`src/rtl/mips_pkg.sv`:
```
// Shared opcode, kind and FSM-state definitions for the MIPS instruction encoder.
package mips_pkg;

  localparam logic [5:0] OP_RTYPE = 6'h00;
  localparam logic [5:0] OP_LW    = 6'h23;
  localparam logic [5:0] OP_SW    = 6'h2B;
  localparam logic [5:0] OP_BEQ   = 6'h04;
  localparam logic [5:0] OP_ADDI  = 6'h08;
  localparam logic [5:0] OP_J     = 6'h02;

  localparam logic [2:0] KIND_R    = 3'd0;
  localparam logic [2:0] KIND_LW   = 3'd1;
  localparam logic [2:0] KIND_SW   = 3'd2;
  localparam logic [2:0] KIND_BEQ  = 3'd3;
  localparam logic [2:0] KIND_ADDI = 3'd4;
  localparam logic [2:0] KIND_J    = 3'd5;

  typedef enum logic [1:0] {
    ST_IDLE = 2'd0,
    ST_ENC  = 2'd1,
    ST_WR   = 2'd2
  } enc_state_t;

  typedef struct packed {
    logic [2:0]  kind;
    logic [4:0]  rs;
    logic [4:0]  rt;
    logic [4:0]  rd;
    logic [4:0]  shamt;
    logic [5:0]  funct;
    logic [15:0] imm;
    logic [25:0] target;
  } instr_fields_t;

  function automatic logic [31:0] i_type(input logic [5:0] op, input logic [4:0] rs,
                                          input logic [4:0] rt, input logic [15:0] imm);
    return {op, rs, rt, imm};
  endfunction

endpackage

```
`src/rtl/mips_instr_pack.sv`:
```
// Combinational packer: field bundle -> 32-bit MIPS word plus legal flag.
// J-type (kind 5) is legal only when MIPS_ENC_JUMP_EN is defined.
module mips_instr_pack
  import mips_pkg::*;
(
  input  instr_fields_t fields,
  output logic [31:0]   word,
  output logic          legal
);

`ifndef MIPS_ENC_JUMP_EN
  logic unused_target;
  assign unused_target = ^fields.target;
`endif

  always_comb begin
    word  = '0;
    legal = 1'b1;
    case (fields.kind)
      KIND_R:    word = {OP_RTYPE, fields.rs, fields.rt, fields.rd, fields.shamt, fields.funct};
      KIND_LW:   word = i_type(OP_LW,   fields.rs, fields.rt, fields.imm);
      KIND_SW:   word = i_type(OP_SW,   fields.rs, fields.rt, fields.imm);
      KIND_BEQ:  word = i_type(OP_BEQ,  fields.rs, fields.rt, fields.imm);
      KIND_ADDI: word = i_type(OP_ADDI, fields.rs, fields.rt, fields.imm);
`ifdef MIPS_ENC_JUMP_EN
      KIND_J:    word = {OP_J, fields.target};
`endif
      default:   legal = 1'b0;
    endcase
  end

endmodule

```
`src/rtl/mips_instr_encoder.sv`:
```
// Sequential instruction loader: accepts field bundles, packs them, and writes
// words to instruction memory from address 0. Optional macro: MIPS_ENC_JUMP_EN.
module mips_instr_encoder
  import mips_pkg::*;
#(
  parameter int unsigned ADDR_W = 6
) (
  input  logic              clk,
  input  logic              rst_n,
  input  logic              clear,
  input  logic              in_valid,
  output logic              in_ready,
  input  logic [2:0]        kind,
  input  logic [4:0]        rs,
  input  logic [4:0]        rt,
  input  logic [4:0]        rd,
  input  logic [4:0]        shamt,
  input  logic [5:0]        funct,
  input  logic [15:0]       imm,
  input  logic [25:0]       target,
  output logic              imem_we,
  output logic [ADDR_W-1:0] imem_addr,
  output logic [31:0]       imem_wdata,
  output logic [ADDR_W:0]   count,
  output logic              full,
  output logic              err
);

  localparam logic [ADDR_W:0] DEPTH_CNT = {1'b1, {ADDR_W{1'b0}}};

  enc_state_t    state, state_next;
  instr_fields_t fields_q;
  logic [31:0]   packed_word;
  logic          packed_legal;
  logic          accept;
  logic [ADDR_W:0] count_inc;

  mips_instr_pack u_pack (
    .fields (fields_q),
    .word   (packed_word),
    .legal  (packed_legal)
  );

  // rst_n gates in_ready so it reads 0 while reset is held, not just after it.
  assign in_ready  = rst_n & (state == ST_IDLE) & ~full & ~clear;
  assign accept    = in_valid & in_ready;
  assign imem_we   = (state == ST_WR) & ~clear;
  assign count_inc = count + 1'b1;

  always_ff @(posedge clk or negedge rst_n) begin
    if (!rst_n) state <= ST_IDLE;
    else        state <= state_next;
  end

  always_comb begin
    state_next = state;
    if (clear) begin
      state_next = ST_IDLE;
    end else begin
      case (state)
        ST_IDLE: if (accept) state_next = ST_ENC;
        ST_ENC:  state_next = packed_legal ? ST_WR : ST_IDLE;
        ST_WR:   state_next = ST_IDLE;
        default: state_next = ST_IDLE;
      endcase
    end
  end

  always_ff @(posedge clk or negedge rst_n) begin
    if (!rst_n) begin
      fields_q   <= '0;
      imem_addr  <= '0;
      imem_wdata <= '0;
      count      <= '0;
      full       <= 1'b0;
      err        <= 1'b0;
    end else if (clear) begin
      imem_addr <= '0;
      count     <= '0;
      full      <= 1'b0;
      err       <= 1'b0;
    end else begin
      case (state)
        ST_IDLE: begin
          if (accept) begin
            fields_q <= '{kind: kind, rs: rs, rt: rt, rd: rd, shamt: shamt,
                          funct: funct, imm: imm, target: target};
          end
        end
        ST_ENC: begin
          if (packed_legal) imem_wdata <= packed_word;
          else              err        <= 1'b1;
        end
        ST_WR: begin
          imem_addr <= imem_addr + 1'b1;
          count     <= count_inc;
          full      <= (count_inc == DEPTH_CNT);
        end
        default: ;
      endcase
    end
  end

endmodule
```
`config.mk`:
```
export PLATFORM = asap7
export DESIGN_NAME = mips_instr_encoder
export DESIGN_NICKNAME = d
export VERILOG_FILES = /design/src/rtl/mips_pkg.sv /design/src/rtl/mips_instr_pack.sv /design/src/rtl/mips_instr_encoder.sv
export SDC_FILE = /design/constraint.sdc
export NUM_CORES = 1
export LEC_CHECK = 0
export BUFFER_PORTS_ARGS = -buffer_cell BUFx2_ASAP7_75t_R
export CAP_MARGIN = 5
export CORE_MARGIN = 1
export CORE_UTILIZATION = 55
export CORNER = TC
export CTS_BUF_LIST = BUFx4_ASAP7_75t_R BUFx8_ASAP7_75t_R
export DETAILED_ROUTE_END_ITERATION = 7
export HOLD_SLACK_MARGIN = 6.0
export PLACE_DENSITY_LB_ADDON = 0.2
export SLEW_MARGIN = 30
export SYNTH_ARGS = -nofsm -noshare
export SYNTH_HDL_FRONTEND = slang
export SYNTH_SLANG_ARGS = --single-unit
export TNS_END_PERCENT = 10
```
`constraint.sdc`:
```
# times in ps, capacitances in fF
create_clock -name clk -period 380 [get_ports clk]
set_clock_uncertainty 15 [all_clocks]
set_input_delay 95 -clock clk [delete_from_list [all_inputs] [get_ports clk]]
set_output_delay 95 -clock clk [all_outputs]
set_load 2 [all_outputs]
```
# Yosys cells after proc, flatten, opt, wreduce, memory -nomap -nowiden
# Cells that the tools add are included.
# W data, S select, Z words.
[word_totals]
inputBits = 75
ff_bits = 94
output_inout_bits = 49
wordCells = 54
[classes]
add_sub_neg = 2
bitwise = 7
n_reduce_logical = 8
n_eq_ne = 9
muxes = 15
[op_table]
columns = ["op", "count"]
rows = [
  ["$pmux W32 S5", 1],
  ["$mux W7", 2],
  ["$mux W6", 2],
  ["$add A7 B1 Y7 const B", 1],
  ["$eq A7 B7 Y1 const B", 1],
  ["$add A6 B1 Y6 const B", 1],
  ["$eq A3 B2 Y1 const B", 2],
  ["$mux W1", 6],
  ["$mux W2", 3],
  ["$reduce_and A3 Y1", 2],
  ["$and A1 B1 Y1", 5],
  ["$reduce_or A5 Y1", 1],
  ["$pmux W2 S2", 1],
  ["$reduce_bool A2 Y1", 2],
  ["$eq A3 B1 Y1 const B", 1],
  ["$eq A3 B3 Y1 const B", 1],
  ["$logic_not A3 Y1", 1],
  ["$ne A3 B3 Y1 const B", 1],
  ["$eq A2 B1 Y1 const B", 1],
  ["$eq A2 B2 Y1 const B", 1],
  ["$logic_not A2 Y1", 1],
  ["$ne A2 B2 Y1 const B", 1],
  ["$not A1 Y1", 2],
  ["$reduce_and A2 Y1", 1],
]

# Logic depth before layout (Yosys ltp)
# Gate-level depths: netlist of run 1.
[depth]
word_depth = 8
depth_mapped = 9
mapped_depth_nobuf = 6

# Modules after synthesis
# From an unflattened synthesis of run 1, not the netlist that was laid out.
[unflattened]
cells_unflattened = 617
area_unflattened_um2 = 87.305
[modules_own_cells]
columns = ["mod", "n_inst", "area_per_inst_um2", "seq_area_each_um2", "cells_each"]
rows = [
  ["mips_instr_encoder", 1, 78.193, 45.490, 521],
  ["mips_instr_pack", 1, 9.112, 0.000, 96],
]

# Worst setup path after synthesis of run 1
# Ideal clock, no wire load.
[synth_timing]
path_type = "input-to-reg"
from = "input port clear"
to = "register imem_wdata[10]"
path_slack_ps = 96.6
arrival_time_ps = 242.6
t_required_ps = 339.2
setup_ps = 25.8
path_stages = 7
path_buffers = 1
cell_sequence = "INVx2 AND3x2 NAND2x2 INVx3 BUFx6f OA211x2 AOI21x1"
[synth_via]
elab_chain_cells = 2
[synth_lines]
columns = ["element", "line_no", "rtl"]
rows = [
  ["start, declared", "mips_instr_encoder.sv:10", "input logic clear,"],
  ["$not A1 Y1 (no line)", "-", ""],
  ["$reduce_and A3 Y1 (no line)", "-", ""],
  ["end signal, assigned", "mips_instr_encoder.sv:91", "if (packed_legal) imem_wdata <= packed_word;"],
  ["end, declared", "mips_instr_encoder.sv:23", "output logic [31:0] imem_wdata,"],
]
# No other way between the ends.
# A chain may end at the register's enable or synchronous reset.

# Worst setup path after layout of run 1
[layout_timing]
from = "register state[1]"
to = "output port imem_we"
[layout_via]
elab_chain_cells = 2
[layout_lines]
columns = ["element", "line_no", "rtl"]
rows = [
  ["start, declared", "mips_instr_encoder.sv:31", "enc_state_t state, state_next;"],
  ["start signal, assigned", "mips_instr_encoder.sv:52", "else state <= state_next;"],
  ["$eq A2 B2 Y1", "mips_instr_encoder.sv:47", "assign imem_we = (state == ST_WR) & ~clear;"],
  ["$and A1 B1 Y1", "mips_instr_encoder.sv:47", ""],
  ["end, declared", "mips_instr_encoder.sv:21", "output logic imem_we,"],
]
# No other way between the ends.

==> impl_metrics.ini, run 1 <==
[place]
dp_hpwl_um = 738.6
dp.cells = 628
port_buffers = 96
place_ws_ps = 16.17
gp_congestion = 0.5280

[clocking]
numCtsBuffers = 9
cts_buffer_depth = 2
cts_tree = built
post-cts-setup-buffer-count = 0
clk_latency_ps = 65
post_cts_resized = 0
root_buffer = BUFx4
holdBufCountCts = 0
cts.htree.levels = 3
clkSinkCount = 91
path_clk_slew_ps = 28

[synth]
syn_area_per_cell_sq_um = 0.1560
synth-seq-cells = 91
synth_area_leaders = DFFASRHQNx1 57%, AO21x1 7.2%, NOR2x1 6.5%
synth_cell_type_count = 33
synth_top_area_share_pct = 57.12
synth.largest_area_cell = DFFASRHQNx1
synthesis.area_sq_um = 60.39
synth_cells = 387
ys_seq_area_share_pct = 57.12
yosysWarnings = 1

[sta]
fin_tns_setup_ps = 0
slew_viol_final = 0
min_period_ps = 363.4
setup_viol = 0
setup_slack_ps = 16.65
rsz0062_at_grt = no
period_share_pct = 95.62
slew_headroom_pct = 40.88
fmax_ghz = 2.752
tightestPinTransition_ps = 189.2
timing_hold_violations_final = 0

[finish]
final_common_cell = BUFx2
postLayoutCoreUtil_pct = 68.67
layout-drive-gt1-share_pct = 30.63
most-common-layout-cells = 95 x BUFx2, 91 x DFFASRHQNx1, 91 x TIEHIx1
fillerInstances = 559
n_antenna_cell = 0
synthToLayoutAreaGrowth_pct = 21.58
fin_cells = 644
nets = 638

[global_routing]
grt_pass1_vias = 3941
grt_pass1_wl_mm = 1.741
grt_remaining_overflow = 0
grt.total_usage_pct = 8.684
grt_start_max_net_pins = 92

[floorplan]
dieArea_sq_um = 155.7
io_pins = 124
initial_core_util_pct = 56.48
rows = 38
dieWidth_um = 12.48
die_h_um = 12.48
core-area_sq_um = 106.9

[setup_path]
rrSetupSlack_ps = 66
r2r_end = imem_wdata[12]$_DFFE_PN0P_
criticalPathCategory = flip-flop to primary output
required_ps = 270
arrival_ps = 253
rr_worst_depth = 6
critPathLaunch = state[1]$_DFFE_PN0P_
path_max_fanout = 11
crit_end = imem_we
crit_path_start_kind = flip-flop
cp-end-kind = primary output
r2r_start = state[0]$_DFFE_PN0P_

[power_and_ir_drop]
leakage_nw = 47.54
powerDensity_mw_per_mm2 = 10540
peakVddDrop_v = 0.004787
power_uw = 774.0

[run_status]
status = finished clean

[routing]
wl_per_cell_um = 1.643
vias = 3998
first_iter_violations = 127
firstDrtPassIters = 4
post-route-drc-count = 0
drt_wl_total_mm = 1.058
detail_route.vias_per_cell = 6.208
ant_nets = 0

[min_path]
whs_path_depth = 2
hold_path.class = input pin to flip-flop

[job]
max-cap-violations = 0
[final cells by class]
| type | count | area, sq um | share of cell area [%] |
|---|---|---|---|
| Sequential cell | 91 | 34.50 | 46.98 |
| Multi-Input combinational cell | 219 | 21.30 | 29.01 |
| Timing Repair Buffer | 100 | 7.538 | 10.27 |
| Tie cell | 92 | 4.024 | 5.481 |
| Inverter | 50 | 2.274 | 3.098 |
| Tap cell | 76 | 2.216 | 3.018 |
| Clock buffer | 10 | 1.094 | 1.489 |
| Clock inverter | 6 | 0.4811 | 0.6553 |
[through the flow]
step           hold slack, ps  area [sq um]
2_1_floorplan           40.47         64.33
3_3_place_gp            42.23         71.85
3_5_place_dp            42.23         71.85
4_1_cts                 26.67         73.42
5_1_grt                 25.27         73.42
6_report                28.27         73.42
[Yosys cell counts]
cell type	count
DFFASRHQNx1	91
AO21x1	50
INVx1	47
NOR2x1	45
AOI21x1	18
NAND2x1	16
OA211x2	16
OR2x2	16
BUFx2	15
OA21x2	10
AND3x1	9
OR3x1	7
AND2x2	6
BUFx3	5
OAI21x1	5
XNOR2x2	5
BUFx6f	4
OR4x1	4
OR5x1	3
AND4x1	2
AND3x2	1
AND5x1	1
AO221x1	1
AO32x1	1
BUFx4f	1
INVx2	1
INVx3	1
INVx4	1
NAND2x2	1
NAND3x1	1
OAI22x1	1
TIEHIx1	1
TIELOx1	1
[cell families after synthesis]
| kind of cell | Yosys count | synth area share, % |
|---|---|---|
| AOI/OAI and AO/OA | 102 | 17.14 |
| xor gates and xnor gates | 5 | 1.328 |
| other | 2 | 0.1449 |
| and+or+nand+nor | 112 | 16.80 |
| buffers and inverters | 75 | 7.460 |
| DFF | 91 | 57.12 |
[layer usage]
metal  global-route usage [%]  up-vias  wire length, um
M7                          0        -                0
M1                          -     1512                -
M5                      3.628        0               56
M2                      18.44     2199              372
M4                      3.089       62              108
M6                          0        0                0
M3                      17.70      225              521
[where the power goes]
group	leakage, nW	total (mW)	internal [mW]	switching, mW
Combinational	30.2	0.236	0.117	0.119
Clock	1.85	0.156	0.0584	0.0975
Sequential	15.5	0.382	0.333	0.0496
Total	47.5	0.774	0.508	0.266
[worst min-delay path by stage]
stage | startpoint | end | slack (ps)
finish | clear | full$_DFFE_PN0P_ | 28
global placement | imem_wdata[28]$_DFFE_PN0P_ | imem_wdata[28]$_DFFE_PN0P_ | 42
detailed placement | imem_wdata[28]$_DFFE_PN0P_ | imem_wdata[28]$_DFFE_PN0P_ | 42
global route | clear | full$_DFFE_PN0P_ | 25
floorplan | imem_wdata[28]$_DFFE_PN0P_ | imem_wdata[28]$_DFFE_PN0P_ | 40
CTS | clear | imem_addr[5]$_DFFE_PN0P_ | 27
[critical path: stages, from the launching register on]
cell	delay (ps)
DFFASRHQNx1	94
INVx1	40
AND3x1	32
BUFx2	22
[registers in the layout, indices dropped and copies added, names as in the netlist]
signal and flops:
imem_addr 6, imem_wdata 29, full 1, fields_q 45, count 7, err 1
state 2
No activity file was read; power rests on OpenSTA's default activity.
==> run 2, diff against run 1 <==
Clock period 380 ps to 460 ps, I/O delays scaled along.
==> run 2 against run 1 <==
Effect of this change: global-route usage is 0.094 points higher; critical path type unchanged; die area stayed put; cell count is 0.16% lower; sequential power is 17% lower; register-to-register slack better by 82 ps; sequential cell count stayed put; worst setup slack better by 61 ps; wire length is 1.6% higher; clock power is 15% lower; utilization stayed put; critical endpoint unchanged.
==> impl_metrics.ini, run 2 (synthesis results as in run 1) <==
[run_status]
status = finished clean

[clocking]
clk_latency_ps = 64
post-cts-setup-buffer-count = 0
cts_tree = built
post_cts_resized = 0
numCtsBuffers = 9
cts.htree.levels = 3
cts_buffer_depth = 2
holdBufCountCts = 0
root_buffer = BUFx4
clkSinkCount = 91
path_clk_slew_ps = 25

[sta]
setup_viol = 0
slew_viol_final = 0
rsz0062_at_grt = no
tightestPinTransition_ps = 200.2
fin_tns_setup_ps = 0
fmax_ghz = 2.618
timing_hold_violations_final = 0
min_period_ps = 381.9
period_share_pct = 83.03
slew_headroom_pct = 37.42
setup_slack_ps = 78.05
hold_ws_ps = 41.98

[routing]
wl_m4_um = 121
ant_nets = 0
drt_wl_total_mm = 1.075
wl_per_cell_um = 1.672
first_iter_violations = 122
vias = 3986
firstDrtPassIters = 4
detail_route.vias_per_cell = 6.199
wirelength_m2_um = 362
wl_m3_um = 528
post-route-drc-count = 0

[finish]
top_register = fields_q
reg_top3 = fields_q: 45 flops, imem_wdata: 29 flops, count: 7 flops
nets = 637
fillerInstances = 581
layout-drive-gt1-share_pct = 30.51
largest_reg_flops = 45
final_common_cell = BUFx2
postLayoutCoreUtil_pct = 68.67
most-common-layout-cells = 95 x BUFx2, 91 x DFFASRHQNx1, 91 x TIEHIx1
n_antenna_cell = 0
synthToLayoutAreaGrowth_pct = 21.58

[place]
port_buffers = 96
dp_hpwl_um = 745.2
gp_congestion = 0.5266
place_ws_ps = 76.39

[floorplan]
initial_core_util_pct = 56.48
core-area_sq_um = 106.9
dieArea_sq_um = 155.7
die_h_um = 12.48
io_pins = 124
dieWidth_um = 12.48
rows = 38

[setup_path]
crit_path_start_kind = flip-flop
arrival_ps = 252
required_ps = 330
path_max_fanout = 11
cp-end-kind = primary output
criticalPathCategory = flip-flop to primary output

[power_and_ir_drop]
leakage_nw = 47.50
powerDensity_mw_per_mm2 = 8768
peakVddDrop_v = 0.003963

[global_routing]
grt_pass1_wl_mm = 1.745
grt_remaining_overflow = 0
grt_pass1_vias = 3854
grt_start_max_net_pins = 92
grt.total_usage_pct = 8.778

[min_path]
hold_path.class = flip-flop to flip-flop

[job]
max-cap-violations = 0
## run 2: cell count changes in the layout (fill, tap and decap cells not counted), sizes merged
cell  before  now
INV       56   54
BUF      110  111
## run 2: worst paths after layout
| check | start | endpoint | slack [ps] | depth (start not counted) |
|---|---|---|---|---|
| min in group asynchronous | rst_n | count[5]$_DFFE_PN0P_ | 48 | 2 |
| setup / recovery | state[1]$_DFFE_PN0P_ | imem_we | 78 | 3 |
| setup reg to reg | state[0]$_DFFE_PN0P_ | imem_wdata[12]$_DFFE_PN0P_ | 148 | 6 |
| hold / removal | imem_wdata[28]$_DFFE_PN0P_ | imem_wdata[28]$_DFFE_PN0P_ | 42 | 1 |
| hold reg to reg | imem_wdata[28]$_DFFE_PN0P_ | imem_wdata[28]$_DFFE_PN0P_ | 42 | 1 |
| max in group asynchronous | rst_n | fields_q[49]$_DFFE_PN0P_ | 311 | 2 |
## run 2: worst max-delay path: stages (launching register included)
cell and delay, ps:
DFFASRHQNx1 94, INVx1 41, AND3x1 32, BUFx2 22
## run 2: final cells by class
cell class / instances / area (sq um) / area share (%)
multi-input cells: 219 / 21.30 / 29.01
flip-flops and latches: 91 / 34.50 / 46.98
repair buffers: 99 / 7.450 / 10.15
clock buffers: 12 / 1.371 / 1.867
clock inverters: 4 / 0.2916 / 0.3971
tie cells: 92 / 4.024 / 5.481
well taps: 76 / 2.216 / 3.018
inverters: 50 / 2.274 / 3.098
## run 2: metal layers
metal	global-route usage, %	up-vias	share of wire, %
M1	-	1510	-
M2	18.76	2153	34
M3	17.46	253	49
M4	3.168	68	11
M5	4.088	2	5.8
M6	0	0	0.093
M7	0	-	0
## run 2: report_power, final
group / total (mW) / internal [mW] / switching (mW) / leakage, nW
registers: 0.316 / 0.275 / 0.0408 / 15.5
logic: 0.195 / 0.0962 / 0.0989 / 30.0
clock network: 0.133 / 0.0569 / 0.0760 / 1.98
## run 2: stage by stage
step / instances / power (mW) / cell area (sq um)
after floorplan: 477 / 0.4562 / 64.33
after global placement: 627 / 0.5149 / 71.76
after detailed placement: 627 / 0.5186 / 71.76
after CTS: 643 / 0.6480 / 73.42
after global routing: 643 / 0.6681 / 73.42
final: 643 / 0.6438 / 73.42
==> run 3, diff against run 2 <==
Settings changed: ABC_AREA set to 1, CORE_UTILIZATION 55 to 50.
Clock period 460 ps to 330 ps, I/O delays scaled along.
==> run 3 against run 2 <==
Effect of this change: synthesized cell count up 11%; synthesized area up 7.1%; count of clock-buffer cells in the layout up 2; critical endpoint is now in_ready; largest power group unchanged; critical path type unchanged.
==> impl_metrics.ini, run 3 <==
[clocking]
cts.htree.levels = 3
numCtsBuffers = 9
cts_buffer_depth = 2
clk_latency_ps = 64
root_buffer = BUFx4
path_clk_slew_ps = 26
cts_tree = built
clkSinkCount = 91

[synth]
syn_area_per_cell_sq_um = 0.1508
synth_top_area_share_pct = 53.32
synthArstFlopShare_pct = 100.0
ys_seq_area_share_pct = 53.32
synth.largest_area_cell = DFFASRHQNx1
postSynth.topFlopCell = DFFASRHQNx1
synthesis.area_sq_um = 64.69
synth_cell_type_count = 32
synth_most_common_cell = DFFASRHQNx1
synth-seq-cells = 91
synth_cells = 429
synth_area_leaders = DFFASRHQNx1 53%, OAI21x1 8.7%, NAND2x1 7.2%
synth_top_cells_by_count = 91 x DFFASRHQNx1, 72 x INVx1, 53 x NAND2x1
yosysWarnings = 1

[global_routing]
grt.total_usage_pct = 7.857
grt_start_max_net_pins = 92
grt_remaining_overflow = 0
grt_pass1_vias = 4017
grt_pass1_wl_mm = 1.810

[sta]
rsz0062_at_grt = yes
hold_ws_ps = 20.84
tightestPinTransition_ps = 191.5
period_share_pct = 96.30
fmax_ghz = 3.147
slew_viol_final = 0
slew_headroom_pct = 40.14
setup_slack_ps = 12.21
timing_hold_violations_final = 0
min_period_ps = 317.8
setup_viol = 0
fin_tns_setup_ps = 0

[routing]
ant_nets = 0
post-route-drc-count = 0
vias = 4202
first_iter_violations = 93
wirelength_m2_um = 388
wl_m3_um = 526
wl_per_cell_um = 1.535
detail_route.vias_per_cell = 5.977
wl_m4_um = 99
firstDrtPassIters = 2
drt_wl_total_mm = 1.079

[place]
dp.cells = 684
dp_hpwl_um = 800.7
port_buffers = 96
place_ws_ps = 29.54
gp_congestion = 0.5422

[finish]
most-common-layout-cells = 94 x BUFx2, 91 x DFFASRHQNx1, 91 x TIEHIx1
fin_cells = 703
largest_reg_flops = 45
nets = 691
final_common_cell = BUFx2
reg_top3 = fields_q: 45 flops, imem_wdata: 29 flops, count: 7 flops
synthToLayoutAreaGrowth_pct = 21.91
n_antenna_cell = 0
top_register = fields_q
layout-drive-gt1-share_pct = 25.28

[setup_path]
cp-end-kind = primary output
criticalPathCategory = flip-flop to primary output
path_max_fanout = 4
crit_path_start_kind = flip-flop
arrival_ps = 220
required_ps = 233

[power_and_ir_drop]
powerDensity_mw_per_mm2 = 11090
peakVddDrop_v = 0.003851
leakage_nw = 52.14

[floorplan]
core-area_sq_um = 125.5
rows = 41
die_h_um = 13.37
io_pins = 124
dieArea_sq_um = 178.9
dieWidth_um = 13.37
initial_core_util_pct = 51.53

[run_status]
status = finished clean

[job]
max-cap-violations = 0

[min_path]
hold_path.class = input pin to flip-flop
run 3: cell types whose count changed after synthesis, moves of 15 or more:
| cell | before | now |
|---|---|---|
| OAI21x1 | 5 | 48 |
| AO21x1 | 50 | 11 |
| OR2x2 | 16 | 0 |
| NOR2x1 | 45 | 21 |
| NAND2x1 | 16 | 53 |
| OA211x2 | 16 | 0 |
| INVx1 | 47 | 72 |
| AOI21x1 | 18 | 33 |
run 3: power by group:
group | switching, mW | internal [mW] | leakage, nW | total, mW
combinational | 0.148 | 0.129 | 35.0 | 0.277
sequential | 0.0480 | 0.365 | 15.3 | 0.413
clock | 0.102 | 0.0825 | 1.92 | 0.185
run 3: cell families (layout without fill, tap and decap cells):
family | after synthesis | in the layout | synth area share (%)
simple gates | 128 | 128 | 17.94
buf+inv | 98 | 200 | 9.128
xor+xnor | 1 | 1 | 0.2479
other cells | 2 | 92 | 0.1352
flops | 91 | 91 | 53.32
compound gates | 109 | 109 | 19.22
run 3: path summary, 6_finish.rpt:
check	start	endpoint	slack (ps)	cells after the start
min in group asynchronous	rst_n	imem_addr[4]$_DFFE_PN0P_	28	2
max reg2reg	state[1]$_DFFE_PN0P_	fields_q[31]$_DFFE_PN0P_	35	6
max in group asynchronous	rst_n	imem_wdata[11]$_DFFE_PN0P_	209	2
min reg2reg	fields_q[39]$_DFFE_PN0P_	fields_q[39]$_DFFE_PN0P_	40	1
min	imm[6]	fields_q[32]$_DFFE_PN0P_	21	3
max	state[1]$_DFFE_PN0P_	in_ready	12	5
run 3: layout make-up:
type                    count  area, sq um
fillers                   679        46.67
clock buffers              14        1.502
inverters                  74        3.281
well taps                  82        2.391
repair buffers            110        8.835
tie cells                  92        4.024
flip-flops and latches     91        34.50
clock inverters             2       0.1312
multi-input cells         238        24.20
run 3: through the flow:
stage,utilization (%),area (sq um),power (mW)
floorplan,-,68.63,0.6171
global placement,61.30,76.95,0.6970
detailed placement,61.30,76.95,0.7011
CTS,62.60,78.59,0.8798
global route,62.82,78.86,0.9087
finish,62.82,78.86,0.8746
run 3: worst max-delay path: stages (launching register included):
cell	delay, ps
DFFASRHQNx1	68
INVx1	20
NOR2x1	22
NAND2x1	16
INVx1	9
BUFx3	20
run 3: what timing repair did:
action	in CTS	in global routing
endpoints found under the setup margin	0	1
hold buffers	0	0
gates resized for setup	0	1
setup buffers	0	3
run 3: layer usage:
layer | vias up | share of wire [%] | global-route usage (%)
M2 | 2272 | 36 | 17.42
M7 | - | 0 | 0
M5 | 0 | 5.9 | 4.052
M4 | 66 | 9.2 | 2.608
M6 | 0 | 0 | 0
M3 | 234 | 49 | 14.99
M1 | 1630 | - | -
